`config.mk`:
```
export PLATFORM = ihp-sg13g2
export DESIGN_NAME = vga_mode_ctrl
export DESIGN_NICKNAME = d
export VERILOG_FILES = /design/src/rtl/vga_mode_ctrl.sv
export SDC_FILE = /design/constraint.sdc
export NUM_CORES = 1
export LEC_CHECK = 0
export ABC_AREA = 1
export BUFFER_PORTS_ARGS = -buffer_cell sg13g2_buf_2
export CAP_MARGIN = 10
export CORE_MARGIN = 35
export CORE_UTILIZATION = 56
export CTS_BUF_LIST = sg13g2_buf_8
export DETAILED_ROUTE_END_ITERATION = 16
export GPL_TIMING_DRIVEN = 0
export PLACE_DENSITY = 0.77
export SETUP_SLACK_MARGIN = 0.2
export SLEW_MARGIN = 40
export SYNTH_ARGS = -nofsm -noshare
export SYNTH_HDL_FRONTEND = slang
export SYNTH_SLANG_ARGS = --single-unit
export TNS_END_PERCENT = 1
```
`constraint.sdc`:
```
create_clock -name vga_clk -period 1.8 [get_ports vga_clk]
set_clock_uncertainty 0.1 [all_clocks]
set_input_delay 0.27 -clock vga_clk [delete_from_list [all_inputs] [get_ports vga_clk]]
set_output_delay 0.27 -clock vga_clk [all_outputs]
set_load 0.1 [all_outputs]
```
`src/rtl/vga_mode_ctrl.sv`:
```
// Pattern-mode controller for the VGA test-pattern generator: debounced push-button
// with short/long press detection, auto-advance timer and frame-aligned mode stepping.
module vga_mode_ctrl #(
    parameter int unsigned NUM_MODES       = 14,
    parameter int unsigned DEBOUNCE_CYCLES = 90000,
    parameter int unsigned LONG_CYCLES     = 65000000,
    parameter int unsigned AUTO_CYCLES     = 120000000,
    parameter bit          AUTO_DEFAULT    = 1'b1
) (
    input  logic       vga_clk,
    input  logic       rstn,
    input  logic       key_n,
    input  logic       frame_start,
    output logic [3:0] dis_mode,
    output logic       auto_en,
    output logic       led,
    output logic       mode_changed
);

    localparam int unsigned DB_W   = (DEBOUNCE_CYCLES > 1) ? $clog2(DEBOUNCE_CYCLES) : 1;
    localparam int unsigned HOLD_W = (LONG_CYCLES > 1) ? $clog2(LONG_CYCLES) : 1;
    localparam int unsigned AUTO_W = (AUTO_CYCLES > 1) ? $clog2(AUTO_CYCLES) : 1;

    localparam logic [DB_W-1:0]   DB_LAST   = DB_W'(DEBOUNCE_CYCLES - 1);
    localparam logic [HOLD_W-1:0] HOLD_LAST = HOLD_W'(LONG_CYCLES - 1);
    localparam logic [AUTO_W-1:0] AUTO_LAST = AUTO_W'(AUTO_CYCLES - 1);
    localparam logic [3:0]        MODE_LAST = 4'(NUM_MODES - 1);

    localparam logic [1:0] S_IDLE      = 2'd0;
    localparam logic [1:0] S_PRESSED   = 2'd1;
    localparam logic [1:0] S_LONG_HELD = 2'd2;

    logic              key_s1;
    logic              key_s2;
    logic              key_db;
    logic [DB_W-1:0]   db_cnt;
    logic              db_flip_c;
    logic              press_c;
    logic              release_c;

    logic [1:0]        state;
    logic [1:0]        state_nxt;
    logic [HOLD_W-1:0] hold_cnt;
    logic [HOLD_W-1:0] hold_nxt;
    logic              man_req_c;
    logic              toggle_c;

    logic [AUTO_W-1:0] auto_cnt;
    logic              auto_req_c;
    logic              advance_c;
    logic              apply_c;
    logic              pending;

    // Two-flop synchronizer; idles at the released level
    always_ff @(posedge vga_clk or negedge rstn) begin
        if (!rstn) begin
            key_s1 <= 1'b1;
            key_s2 <= 1'b1;
        end else begin
            key_s1 <= key_n;
            key_s2 <= key_s1;
        end
    end

    // Debounce: a level change is accepted after DEBOUNCE_CYCLES consecutive differing samples
    assign db_flip_c = (key_s2 != key_db) && (db_cnt == DB_LAST);
    assign press_c   = db_flip_c & key_db;
    assign release_c = db_flip_c & ~key_db;

    always_ff @(posedge vga_clk or negedge rstn) begin
        if (!rstn) begin
            key_db <= 1'b1;
            db_cnt <= '0;
        end else if (key_s2 == key_db) begin
            db_cnt <= '0;
        end else if (db_flip_c) begin
            key_db <= ~key_db;
            db_cnt <= '0;
        end else begin
            db_cnt <= db_cnt + DB_W'(1);
        end
    end

    // Press FSM state register
    always_ff @(posedge vga_clk or negedge rstn) begin
        if (!rstn) begin
            state    <= S_IDLE;
            hold_cnt <= '0;
        end else begin
            state    <= state_nxt;
            hold_cnt <= hold_nxt;
        end
    end

    // Press FSM next-state; a long hold takes priority over a release in the same cycle
    always_comb begin
        state_nxt = state;
        hold_nxt  = hold_cnt;
        man_req_c = 1'b0;
        toggle_c  = 1'b0;
        case (state)
            S_IDLE: begin
                if (press_c) begin
                    state_nxt = S_PRESSED;
                    hold_nxt  = '0;
                end
            end
            S_PRESSED: begin
                hold_nxt = hold_cnt + HOLD_W'(1);
                if (hold_cnt == HOLD_LAST) begin
                    toggle_c  = 1'b1;
                    state_nxt = S_LONG_HELD;
                end else if (release_c) begin
                    man_req_c = 1'b1;
                    state_nxt = S_IDLE;
                end
            end
            S_LONG_HELD: begin
                if (key_db) begin
                    state_nxt = S_IDLE;
                end
            end
            default: begin
                state_nxt = S_IDLE;
            end
        endcase
    end

    // Auto-advance timer; any manual step or toggle restarts a full period
    assign auto_req_c = auto_en && (auto_cnt == AUTO_LAST);

    always_ff @(posedge vga_clk or negedge rstn) begin
        if (!rstn) begin
            auto_en  <= AUTO_DEFAULT;
            auto_cnt <= '0;
        end else begin
            if (toggle_c) begin
                auto_en <= ~auto_en;
            end
            if (!auto_en || toggle_c || man_req_c || auto_req_c) begin
                auto_cnt <= '0;
            end else begin
                auto_cnt <= auto_cnt + AUTO_W'(1);
            end
        end
    end

    assign led = auto_en;

    // Requests coalesce in pending and are applied only on a frame_start cycle
    assign advance_c = man_req_c | auto_req_c;
    assign apply_c   = frame_start & (pending | advance_c);

    always_ff @(posedge vga_clk or negedge rstn) begin
        if (!rstn) begin
            dis_mode     <= 4'd0;
            pending      <= 1'b0;
            mode_changed <= 1'b0;
        end else begin
            mode_changed <= apply_c;
            if (apply_c) begin
                dis_mode <= (dis_mode >= MODE_LAST) ? 4'd0 : dis_mode + 4'd1;
                pending  <= 1'b0;
            end else if (advance_c) begin
                pending <= 1'b1;
            end
        end
    end

endmodule
```
`ihp-sg13g2_excerpts/config.mk`:
```
# Some lines of ihp-sg13g2/config.mk
# A value set with ?= is a default, which the design's own settings replace.
export DONT_USE_CELLS += \
sg13g2_lgcp_1 \
sg13g2_sighold \
sg13g2_slgcp_1 \
sg13g2_dfrbp_2
export IO_PLACER_V ?= Metal2
export IO_PLACER_H ?= Metal3
export CORE_MARGIN ?= 17.5
export PLACE_DENSITY ?= 0.65
export MIN_ROUTING_LAYER    ?= Metal2
export MAX_ROUTING_LAYER    ?= Metal5
```
`ihp-sg13g2_excerpts/tech.lef`:
```
# Some lines of ihp-sg13g2/lef/sg13g2_tech.lef
LAYER Metal2
  TYPE ROUTING ;
  DIRECTION VERTICAL ;
  PITCH 0.48 ;
  WIDTH 0.20 ;
END Metal2
LAYER Metal3
  TYPE ROUTING ;
  DIRECTION HORIZONTAL ;
  PITCH 0.42 ;
  WIDTH 0.20 ;
END Metal3
LAYER Metal4
  TYPE ROUTING ;
  DIRECTION VERTICAL ;
  PITCH 0.48 ;
  WIDTH 0.20 ;
END Metal4
LAYER Metal5
  TYPE ROUTING ;
  DIRECTION HORIZONTAL ;
  PITCH 0.42 ;
  WIDTH 0.20 ;
END Metal5
# Some lines of ihp-sg13g2/lef/sg13g2_stdcell.lef
SITE CoreSite
  CLASS CORE ;
  SIZE 0.48 BY 3.78 ;
END CoreSite
```
`ihp-sg13g2_excerpts/setRC.tcl`:
```
# Some lines of ihp-sg13g2/setRC.tcl
# Resistance in kohm and capacitance in pF, per um of wire. Final timing uses extracted values instead.
set_layer_rc -layer Metal2 -resistance 2.53519E-03 -capacitance 1.69121E-04
set_layer_rc -layer Metal3 -resistance 1.54329E-03 -capacitance 1.82832E-04
set_layer_rc -layer Metal4 -resistance 6.31424E-04 -capacitance 1.66454E-04
set_layer_rc -layer Metal5 -resistance 6.84051E-04 -capacitance 8.57431E-05
set_wire_rc -signal -resistance 2.07259E-03 -capacitance 1.73072E-04
set_wire_rc -clock -resistance 2.48603E-03 -capacitance 1.44812E-04
```
`ihp-sg13g2_excerpts/cells.lib`:
```
/* Parts of the Liberty data used for synthesis and timing (excerpt, values as in the source). It
   holds, for a selection of cell families, the type with the most instances after synthesis. It
   also covers part of the worst setup path after synthesis. Some of that path's arcs have their
   delay table, with only the index points near the path's slews and loads. Where several tables fit
   an arc's edges, the slowest sets its delay; tables that set no delay on this path are left out.
   Other cells, attributes and tables are omitted. */
/* ihp-sg13g2/lib/sg13g2_stdcell_typ_1p20V_25C.lib */
library (sg13g2_stdcell_typ_1p20V_25C) {
  delay_model : table_lookup;
  capacitive_load_unit (1,pf);
  leakage_power_unit : "1pW";
  time_unit : "1ns";
  voltage_unit : "1V";
  input_threshold_pct_fall : 50;
  input_threshold_pct_rise : 50;
  nom_temperature : 25;
  nom_voltage : 1.2;
  output_threshold_pct_fall : 50;
  output_threshold_pct_rise : 50;
  slew_lower_threshold_pct_fall : 20;
  slew_lower_threshold_pct_rise : 20;
  slew_upper_threshold_pct_fall : 80;
  slew_upper_threshold_pct_rise : 80;
  operating_conditions (sg13g2_stdcell_typ_1p20V_25C) {
    process : 1;
    temperature : 25;
    voltage : 1.2;
  }
  lu_table_template (TIMING_DELAY_7x7ds1) {
    variable_1 : input_net_transition;
    variable_2 : total_output_net_capacitance;
  }
  cell (sg13g2_dfrbpq_1) {
    area : 48.9888;
    cell_leakage_power : 510.516;
    pin (Q) {
      direction : "output";
      function : "IQ";
      timing () {
        related_pin : "CLK";
        timing_sense : non_unate;
        timing_type : rising_edge;
        cell_rise (TIMING_DELAY_7x7ds1) {
          index_1 ("0.0186, 0.0966");
          index_2 ("0.001, 0.0234");
          values ( \
            "0.156312, 0.221556", \
            "0.193883, 0.259702" \
          );
        }
      }
    }
    pin (CLK) {
      direction : "input";
      capacitance : 0.00276968;
      rise_capacitance : 0.00296935;
      fall_capacitance : 0.00253673;
    }
    pin (D) {
      direction : "input";
      capacitance : 0.00141962;
      rise_capacitance : 0.00140953;
      fall_capacitance : 0.00142972;
    }
    pin (RESET_B) {
      direction : "input";
      capacitance : 0.00508666;
      rise_capacitance : 0.00509659;
      fall_capacitance : 0.00507838;
    }
    ff (IQ,IQN) {
      clear : "RESET_B'";
      clocked_on : "CLK";
      next_state : "D";
    }
  }
  cell (sg13g2_inv_1) {
    area : 5.4432;
    cell_leakage_power : 63.0032;
    pin (Y) {
      direction : "output";
      function : "!(A)";
    }
    pin (A) {
      direction : "input";
      capacitance : 0.00286745;
      rise_capacitance : 0.0029192;
      fall_capacitance : 0.00281571;
    }
  }
  cell (sg13g2_nand2_1) {
    area : 7.2576;
    cell_leakage_power : 81.2456;
    pin (Y) {
      direction : "output";
      function : "!(A*B)";
    }
    pin (A) {
      direction : "input";
      capacitance : 0.00288593;
      rise_capacitance : 0.00292764;
      fall_capacitance : 0.00284422;
    }
    pin (B) {
      direction : "input";
      capacitance : 0.00297812;
      rise_capacitance : 0.00309603;
      fall_capacitance : 0.0028602;
    }
  }
  cell (sg13g2_nand2_2) {
    area : 10.8864;
    pin (Y) {
      direction : "output";
      function : "!(A*B)";
      timing () {
        related_pin : "A";
        timing_sense : negative_unate;
        timing_type : combinational;
        cell_fall (TIMING_DELAY_7x7ds1) {
          index_1 ("0.0186, 0.0966, 0.174, 0.3294");
          index_2 ("0.001, 0.0468");
          values ( \
            "0.027759, 0.128487", \
            "0.0486642, 0.169885", \
            "0.0604594, 0.205843", \
            "0.0763355, 0.262417" \
          );
        }
      }
    }
    pin (A) {
      direction : "input";
      capacitance : 0.00559162;
      rise_capacitance : 0.00568422;
      fall_capacitance : 0.00549903;
    }
    pin (B) {
      direction : "input";
      capacitance : 0.00571313;
      rise_capacitance : 0.00595231;
      fall_capacitance : 0.00547395;
    }
  }
  cell (sg13g2_nand3_1) {
    area : 9.072;
    pin (Y) {
      direction : "output";
      function : "!(A*B*C)";
      timing () {
        related_pin : "A";
        timing_sense : negative_unate;
        timing_type : combinational;
        cell_fall (TIMING_DELAY_7x7ds1) {
          index_1 ("0.0186, 0.0966, 0.174, 0.3294");
          index_2 ("0.001, 0.0234");
          values ( \
            "0.0439296, 0.180243", \
            "0.0694206, 0.217081", \
            "0.0856332, 0.252329", \
            "0.108146, 0.311207" \
          );
        }
      }
    }
    pin (A) {
      direction : "input";
      capacitance : 0.00287977;
      rise_capacitance : 0.00291574;
      fall_capacitance : 0.0028438;
    }
    pin (B) {
      direction : "input";
      capacitance : 0.00300949;
      rise_capacitance : 0.00311491;
      fall_capacitance : 0.00290407;
    }
    pin (C) {
      direction : "input";
      capacitance : 0.00297917;
      rise_capacitance : 0.00310025;
      fall_capacitance : 0.00285809;
    }
  }
  cell (sg13g2_nor2_1) {
    area : 7.2576;
    cell_leakage_power : 82.9235;
    pin (Y) {
      direction : "output";
      function : "!(A+B)";
    }
    pin (A) {
      direction : "input";
      capacitance : 0.00304068;
      rise_capacitance : 0.00301218;
      fall_capacitance : 0.00306918;
    }
    pin (B) {
      direction : "input";
      capacitance : 0.00291906;
      rise_capacitance : 0.00299277;
      fall_capacitance : 0.00284534;
    }
  }
  cell (sg13g2_nor2_2) {
    area : 10.8864;
    pin (Y) {
      direction : "output";
      function : "!(A+B)";
      timing () {
        related_pin : "B";
        timing_sense : negative_unate;
        timing_type : combinational;
        cell_rise (TIMING_DELAY_7x7ds1) {
          index_1 ("0.0186, 0.0966, 0.174");
          index_2 ("0.001, 0.0234, 0.039");
          values ( \
            "0.0310609, 0.0993172, 0.144975", \
            "0.0515849, 0.133242, 0.179925", \
            "0.062146, 0.161613, 0.212425" \
          );
        }
      }
    }
    pin (A) {
      direction : "input";
      capacitance : 0.00580332;
      rise_capacitance : 0.0057576;
      fall_capacitance : 0.00584904;
    }
    pin (B) {
      direction : "input";
      capacitance : 0.00560432;
      rise_capacitance : 0.00575112;
      fall_capacitance : 0.00545751;
    }
  }
  cell (sg13g2_nor2b_2) {
    area : 12.7008;
    pin (Y) {
      direction : "output";
      function : "!(A+!B_N)";
      timing () {
        related_pin : "A";
        timing_sense : negative_unate;
        timing_type : combinational;
        cell_rise (TIMING_DELAY_7x7ds1) {
          index_1 ("0.0186, 0.0966, 0.174, 0.3294");
          index_2 ("0.001, 0.0468, 0.078");
          values ( \
            "0.0307219, 0.166918, 0.257092", \
            "0.0513053, 0.202243, 0.292557", \
            "0.0617032, 0.235822, 0.327424", \
            "0.0761514, 0.293664, 0.394833" \
          );
        }
      }
    }
    pin (A) {
      direction : "input";
      capacitance : 0.00567165;
      rise_capacitance : 0.00582798;
      fall_capacitance : 0.00551533;
    }
    pin (B_N) {
      direction : "input";
      capacitance : 0.00268047;
      rise_capacitance : 0.00272502;
      fall_capacitance : 0.00263592;
    }
  }
  cell (sg13g2_nor3_2) {
    area : 16.3296;
    pin (Y) {
      direction : "output";
      function : "!(A+B+C)";
      timing () {
        related_pin : "C";
        timing_sense : negative_unate;
        timing_type : combinational;
        cell_rise (TIMING_DELAY_7x7ds1) {
          index_1 ("0.0186, 0.0966, 0.174, 0.3294");
          index_2 ("0.001, 0.0468");
          values ( \
            "0.0462979, 0.253526", \
            "0.0695274, 0.282839", \
            "0.0837911, 0.313448", \
            "0.103388, 0.372808" \
          );
        }
      }
    }
    pin (A) {
      direction : "input";
      capacitance : 0.00575969;
      rise_capacitance : 0.00569391;
      fall_capacitance : 0.00582547;
    }
    pin (B) {
      direction : "input";
      capacitance : 0.0057518;
      rise_capacitance : 0.00575015;
      fall_capacitance : 0.00575344;
    }
    pin (C) {
      direction : "input";
      capacitance : 0.00557185;
      rise_capacitance : 0.00574315;
      fall_capacitance : 0.00540054;
    }
  }
  cell (sg13g2_o21ai_1) {
    area : 9.072;
    cell_leakage_power : 126.64;
    pin (Y) {
      direction : "output";
      function : "!((A1+A2)*B1)";
    }
    pin (A1) {
      direction : "input";
      capacitance : 0.00337155;
      rise_capacitance : 0.00346418;
      fall_capacitance : 0.00327892;
    }
    pin (A2) {
      direction : "input";
      capacitance : 0.0033406;
      rise_capacitance : 0.00352754;
      fall_capacitance : 0.00315366;
    }
    pin (B1) {
      direction : "input";
      capacitance : 0.00320963;
      rise_capacitance : 0.00329962;
      fall_capacitance : 0.00311964;
    }
  }
  cell (sg13g2_xnor2_1) {
    area : 14.5152;
    pin (Y) {
      direction : "output";
      function : "!(A^B)";
      timing () {
        related_pin : "B";
        timing_sense : positive_unate;
        timing_type : combinational;
        when : "A";
        cell_fall (TIMING_DELAY_7x7ds1) {
          index_1 ("0.0186, 0.0966");
          index_2 ("0.001, 0.0234, 0.039");
          values ( \
            "0.0719399, 0.16319, 0.226812", \
            "0.103958, 0.197621, 0.261463" \
          );
        }
      }
    }
    pin (A) {
      direction : "input";
      capacitance : 0.00562179;
      rise_capacitance : 0.00565498;
      fall_capacitance : 0.0055886;
    }
    pin (B) {
      direction : "input";
      capacitance : 0.00508831;
      rise_capacitance : 0.00510961;
      fall_capacitance : 0.00506701;
    }
  }
}
```
# Cells and area after synthesis, for the excerpt's cell types
# synth_cell_usage
cell	n	area_um2
inv_1	87	473.6
dfrbpq_1	82	4017.1
nor2_1	77	558.8
nand2_1	66	479.0
nand3_1	25	226.8
o21ai_1	23	208.7
nor2b_2	8	101.6
nor3_2	5	81.6
nand2_2	5	54.4
xnor2_1	3	43.5
nor2_2	3	32.7
types not in the excerpt (13)	117	1093.9
all cells	501	7371.7

# Worst setup path after synthesis, arc by arc
# Ideal clock, no wire load.
# synth_launch
path_kind	register -> register
launch_clk_at_ns	0.0000
# synth_path_arcs
cell	arc	edges	input_transition_ns	fanout	output_load_pF	arc_delay_ns
dfrbpq_1	CLK -> Q	rise -> rise	0.0000	3	0.0117	0.1785
nand2_2	A -> Y	rise -> fall	0.0583	2	0.0083	0.0562
nor2b_2	A -> Y	fall -> rise	0.0440	3	0.0116	0.0702
nand2_2	A -> Y	rise -> fall	0.0694	2	0.0083	0.0596
nor2b_2	A -> Y	fall -> rise	0.0459	5	0.0147	0.0803
nand3_1	A -> Y	rise -> fall	0.0819	4	0.0143	0.1513
nor3_2	C -> Y	fall -> rise	0.1454	4	0.0118	0.1312
nand3_1	A -> Y	rise -> fall	0.1258	2	0.0083	0.1262
nor2b_2	A -> Y	fall -> rise	0.1073	3	0.0116	0.0886
nand2_2	A -> Y	rise -> fall	0.0796	2	0.0083	0.0627
nor2_2	B -> Y	fall -> rise	0.0475	5	0.0144	0.0823
nand3_1	A -> Y	rise -> fall	0.0803	5	0.0192	0.1822
nor3_2	C -> Y	fall -> rise	0.1816	3	0.0144	0.1528
nand2_2	A -> Y	rise -> fall	0.1458	2	0.0079	0.0768
xnor2_1	B -> Y	fall -> fall	0.0571	1	0.0055	0.1061
nor2_2	B -> Y	fall -> rise	0.0537	1	0.0014	0.0417
# synth_capture
arrival_time_ns	1.6466
t_required_ns	1.5800
setup_slack_ns	-0.0666

==> metrics.md <==
| Metric | Value |
|---|---|
| WP buf/inv | 17 |
| Post-route ant nets | 0 |
| Fillers | 588 |
| Switching power | about 0.52 mW |
| R2R setup slack | -0.26 ns |
| Tap cells | 0 |
| Setup CP Type | reg -> reg |
| CTS Sinks | 82 |
| First-pass GRT wire length | approximately 22000 um |
| CP endpoint kind | flop |
| P&R area growth vs syn | 19.86% |
| Clk network pwr share | 0.324 |
| Slew Limit Headroom | 0.9005 |
| Hold path start | key_n |
| DIE WIDTH | 184.7 um |
| GP Congestion | around 0.48 |
| Crit path launch type | flop |
| LEAKAGE | 277.4 nW |
| Syn nets | slightly above 500 |
| Diodes inserted | 0 |
| Clock root cell | buf_8 |
| FF/Latch Area | 4026 um2 |
| Crit-path max FO | 3 |
| Drt total wl | around 14000 um |
| Sequential Power Share | 0.665 |
| Hold/Removal Path Class | in -> reg |
| Dpl hpwl | roughly 9000 um |
| Routed vias | between 3000 and 4000 |
| Mapped Avg Cell Area | 14.71 um2 |
| Fin Setup TNS | -2.293 ns |
| DR WL/cell | 22.13 um |
| Final Critical Period | slightly above 2 ns |
| Initial DRC Count | 191 |
| Vias per cell | slightly above 6 |
| R2R Path Start | hold_cnt[3] |
| Failing checks | fanout limit, setup timing |
| Worst setup path startpoint | hold_cnt[3] |
| Largest net degree at the start of global routing | 17 |
| Worst skew pair latency | 0.23 ns |
| Cell Chain, Critical Path | inv_1 > nor3_2 > nand4_1 > buf_1 > buf_1 > buf_1 > buf_1 > buf_1 > buf_1 > buf_1 > buf_1 > buf_1 > buf_1 > buf_1 > buf_1 > buf_1 > buf_1 > buf_2 > buf_1 > a21oi_1 > nand2_1 > o21ai_1 |
| Grt total ovfl | 0 |
| Run status | finished, violations left |
| Area occupied by multi-input gates | around 3000 um2 |
| FF+latch count, synth | 82 |
| Max Clk Rate | just under 500 MHz |
| Max-slew violations | 0 |
| RSZ-0062 raised after global routing | yes |
| Logic pwr share | 0.012 |
| Antenna violations before repair | 0 |
| Slowest cell delay on critical path | between 0.15 and 0.2 ns |
| Max_cap viols | 0 |
| Site Rows | 29 |
| Core area | approximately 13000 um2 |
| Final Util | 0.7056 |
| Hold Path End | key_s1 |
| DRT Pass-1 Iters | 5 |
| Total GRT Usage | 0.05384 |
| Power Internal | between 3 and 4 mW |
| Pwr dens | between 400 and 500 nW/um2 |
| CTS H-tree depth | 4 |
| Vias in the first global route | 3617 |
| Height of the die | approximately 180 um |
| CP max stage cell | dfrbpq_1 |
| Mapped Cells | roughly 500 |
| Fin crit share | 1.145 |
| Reg-to-reg endpoint | hold_cnt[7] |
| Share of post-route cells with drive strength above 1 | 0.1874 |
| Max-fanout violation count | 1 |
| Fin nets | between 600 and 700 |
| Worst-Margin Slew | between 0.2 and 0.25 ns |
| # DRC | 0 |
| Net Sw Frac | 0.1417 |
| Die footprint | ~34000 um2 |
| Synthesized area | 7372 um2 |
| Worst-path clk slew | around 0.030 ns |
| CTS tree | built |
| Final Setup Violations | 21 |
| Clk buf depth | 2 |
| Predominant post-synthesis flop cell | dfrbpq_1 |
| Arrival @ worst endpoint | roughly 2.1 ns |
| Cell family with most CP delay | buffers and inverters |
| Hold path cells | 2 |
| Final hold vios | 0 |
| Peak supply drop | 6.197 mV |
| Register area share after synthesis | 0.5449 |
| Distinct cells, synth | 24 |
| Worst path required time | ~1.8 ns |
| Worst Setup Slack, final | -0.2603 ns |
| Initial Util | 0.5887 |
| Synth warn | 1 |
| Top-Level Pins | 11 |
| Clock buffer count from CTS | 17 |
| CP dominant cell by count | buf_1 |
| Worst Reg2Reg Path Length in Cells | 22 |
| Port Buffer Count | 10 |
| Cts hold-fix bufs | 0 |
[routing by layer]
layer   share of wire  up-vias  wire, um  track usage
Metal1              -     1900         -            -
Metal2           0.53     1684      7315       0.1434
Metal3           0.39      161      5371      0.07821
Metal4          0.074        2      1009    0.0007740
Metal5        0.00036        -         5            0
[power by group through the flow]
stage          clock, mW  combinational (mW)  sequential [mW]
6_report            1.20              0.0441             2.46
4_1_cts             1.22              0.0443             2.46
5_1_grt             1.29              0.0493             2.46
2_1_floorplan          0             0.00721             2.48
3_5_place_dp           0              0.0439             2.48
3_3_place_gp           0              0.0336             2.49
[synthesized netlist by cell type (3+ instances only)]
master / n / area [um2]
o21ai_1: 23 / 208.7
nor2b_2: 8 / 101.6
xnor2_1: 3 / 43.55
nor4_1: 8 / 87.09
a21oi_1: 19 / 172.4
nand4_1: 9 / 97.98
nor2b_1: 4 / 36.29
nor2_1: 77 / 558.8
dfrbpq_1: 82 / 4017
a22oi_1: 6 / 65.09
nand2b_1: 3 / 27.22
nor3_1: 52 / 471.7
buf_1: 9 / 65.32
and2_1: 3 / 27.22
inv_1: 87 / 473.6
nand2_1: 66 / 479.0
nor2_2: 3 / 32.66
nor3_2: 5 / 81.65
nand3_1: 25 / 226.8
nand2_2: 5 / 54.43
[worst register-to-register path: cells and delay by family (launching register included)]
family,cells,stage delay (ns)
AO/OA/AOI/OAI,2,0.12
buffers and inverters,17,1.16
flip-flops,1,0.17
AND/OR/NAND/NOR,3,0.37
[flip-flops by register name, summed over array words and instances, names as in the netlist]
register,count
mode_changed,1
pending,1
auto_en,1
db_cnt,17
key_s2,1
auto_cnt,27
key_s1,1
dis_mode,4
hold_cnt,26
key_db,1
state,2
[how the worst max path moves through the flow]
stage                               to  slack (ns)  cells past startpoint
after floorplan           auto_cnt[26]       -0.07                     15
after global placement    auto_cnt[26]       -0.33                     15
after detailed placement  hold_cnt[25]       -0.52                     13
after CTS                  hold_cnt[8]       -0.14                     23
after global routing      hold_cnt[23]       -0.33                     16
final                      hold_cnt[7]       -0.26                     22
[per-stage QoR]
| stage | cell area, um2 | hold WS (ns) | std cells | setup slack [ns] | total power [mW] |
|---|---|---|---|---|---|
| finish | 8836 | 0.05176 | 619 | -0.2603 | 3.704 |
| global route | 8836 | 0.02958 | 619 | -0.3342 | 3.803 |
| CTS | 8597 | 0.03736 | 611 | -0.1428 | 3.721 |
| detailed placement | 7615 | 0.08542 | 532 | -0.5183 | 2.527 |
| global placement | 7463 | 0.08722 | 511 | -0.3293 | 2.519 |
| floorplan | 7372 | 0.08358 | 501 | -0.06663 | 2.491 |
[logic make-up after synthesis]
kind of cell,Yosys count,synth area share
AOI/OAI and AO/OA,48,0.06052
buffers and inverters,97,0.07409
xor gates and xnor gates,4,0.007876
and+or+nand+nor,270,0.3126
DFF,82,0.5449
[cell usage in the layout (no fill, tap or decap), types with 15 or more instances in the layout]
master,count
nand2_1,49
nor3_1,40
buf_1,75
o21ai_1,23
buf_2,15
nor2_1,70
buf_8,22
a21oi_1,18
dfrbpq_1,77
nand3_1,25
inv_1,91
nand2_2,22
nor3_2,17
[final cells by class]
type	instances	area share
Multi-Input combinational cell	322	0.3415
Buffer	9	0.01006
Clock buffer	17	0.04538
Sequential cell	82	0.4556
Clock inverter	14	0.008624
Inverter	88	0.05688
Timing Repair Buffer	87	0.08193
[repair_timing]
action	in CTS	in global routing
setup buffers	48	8
pin swaps	26	24
endpoints found under the setup margin	57	63
gates resized for setup	39	37
No activity file was read; power rests on OpenSTA's default activity.
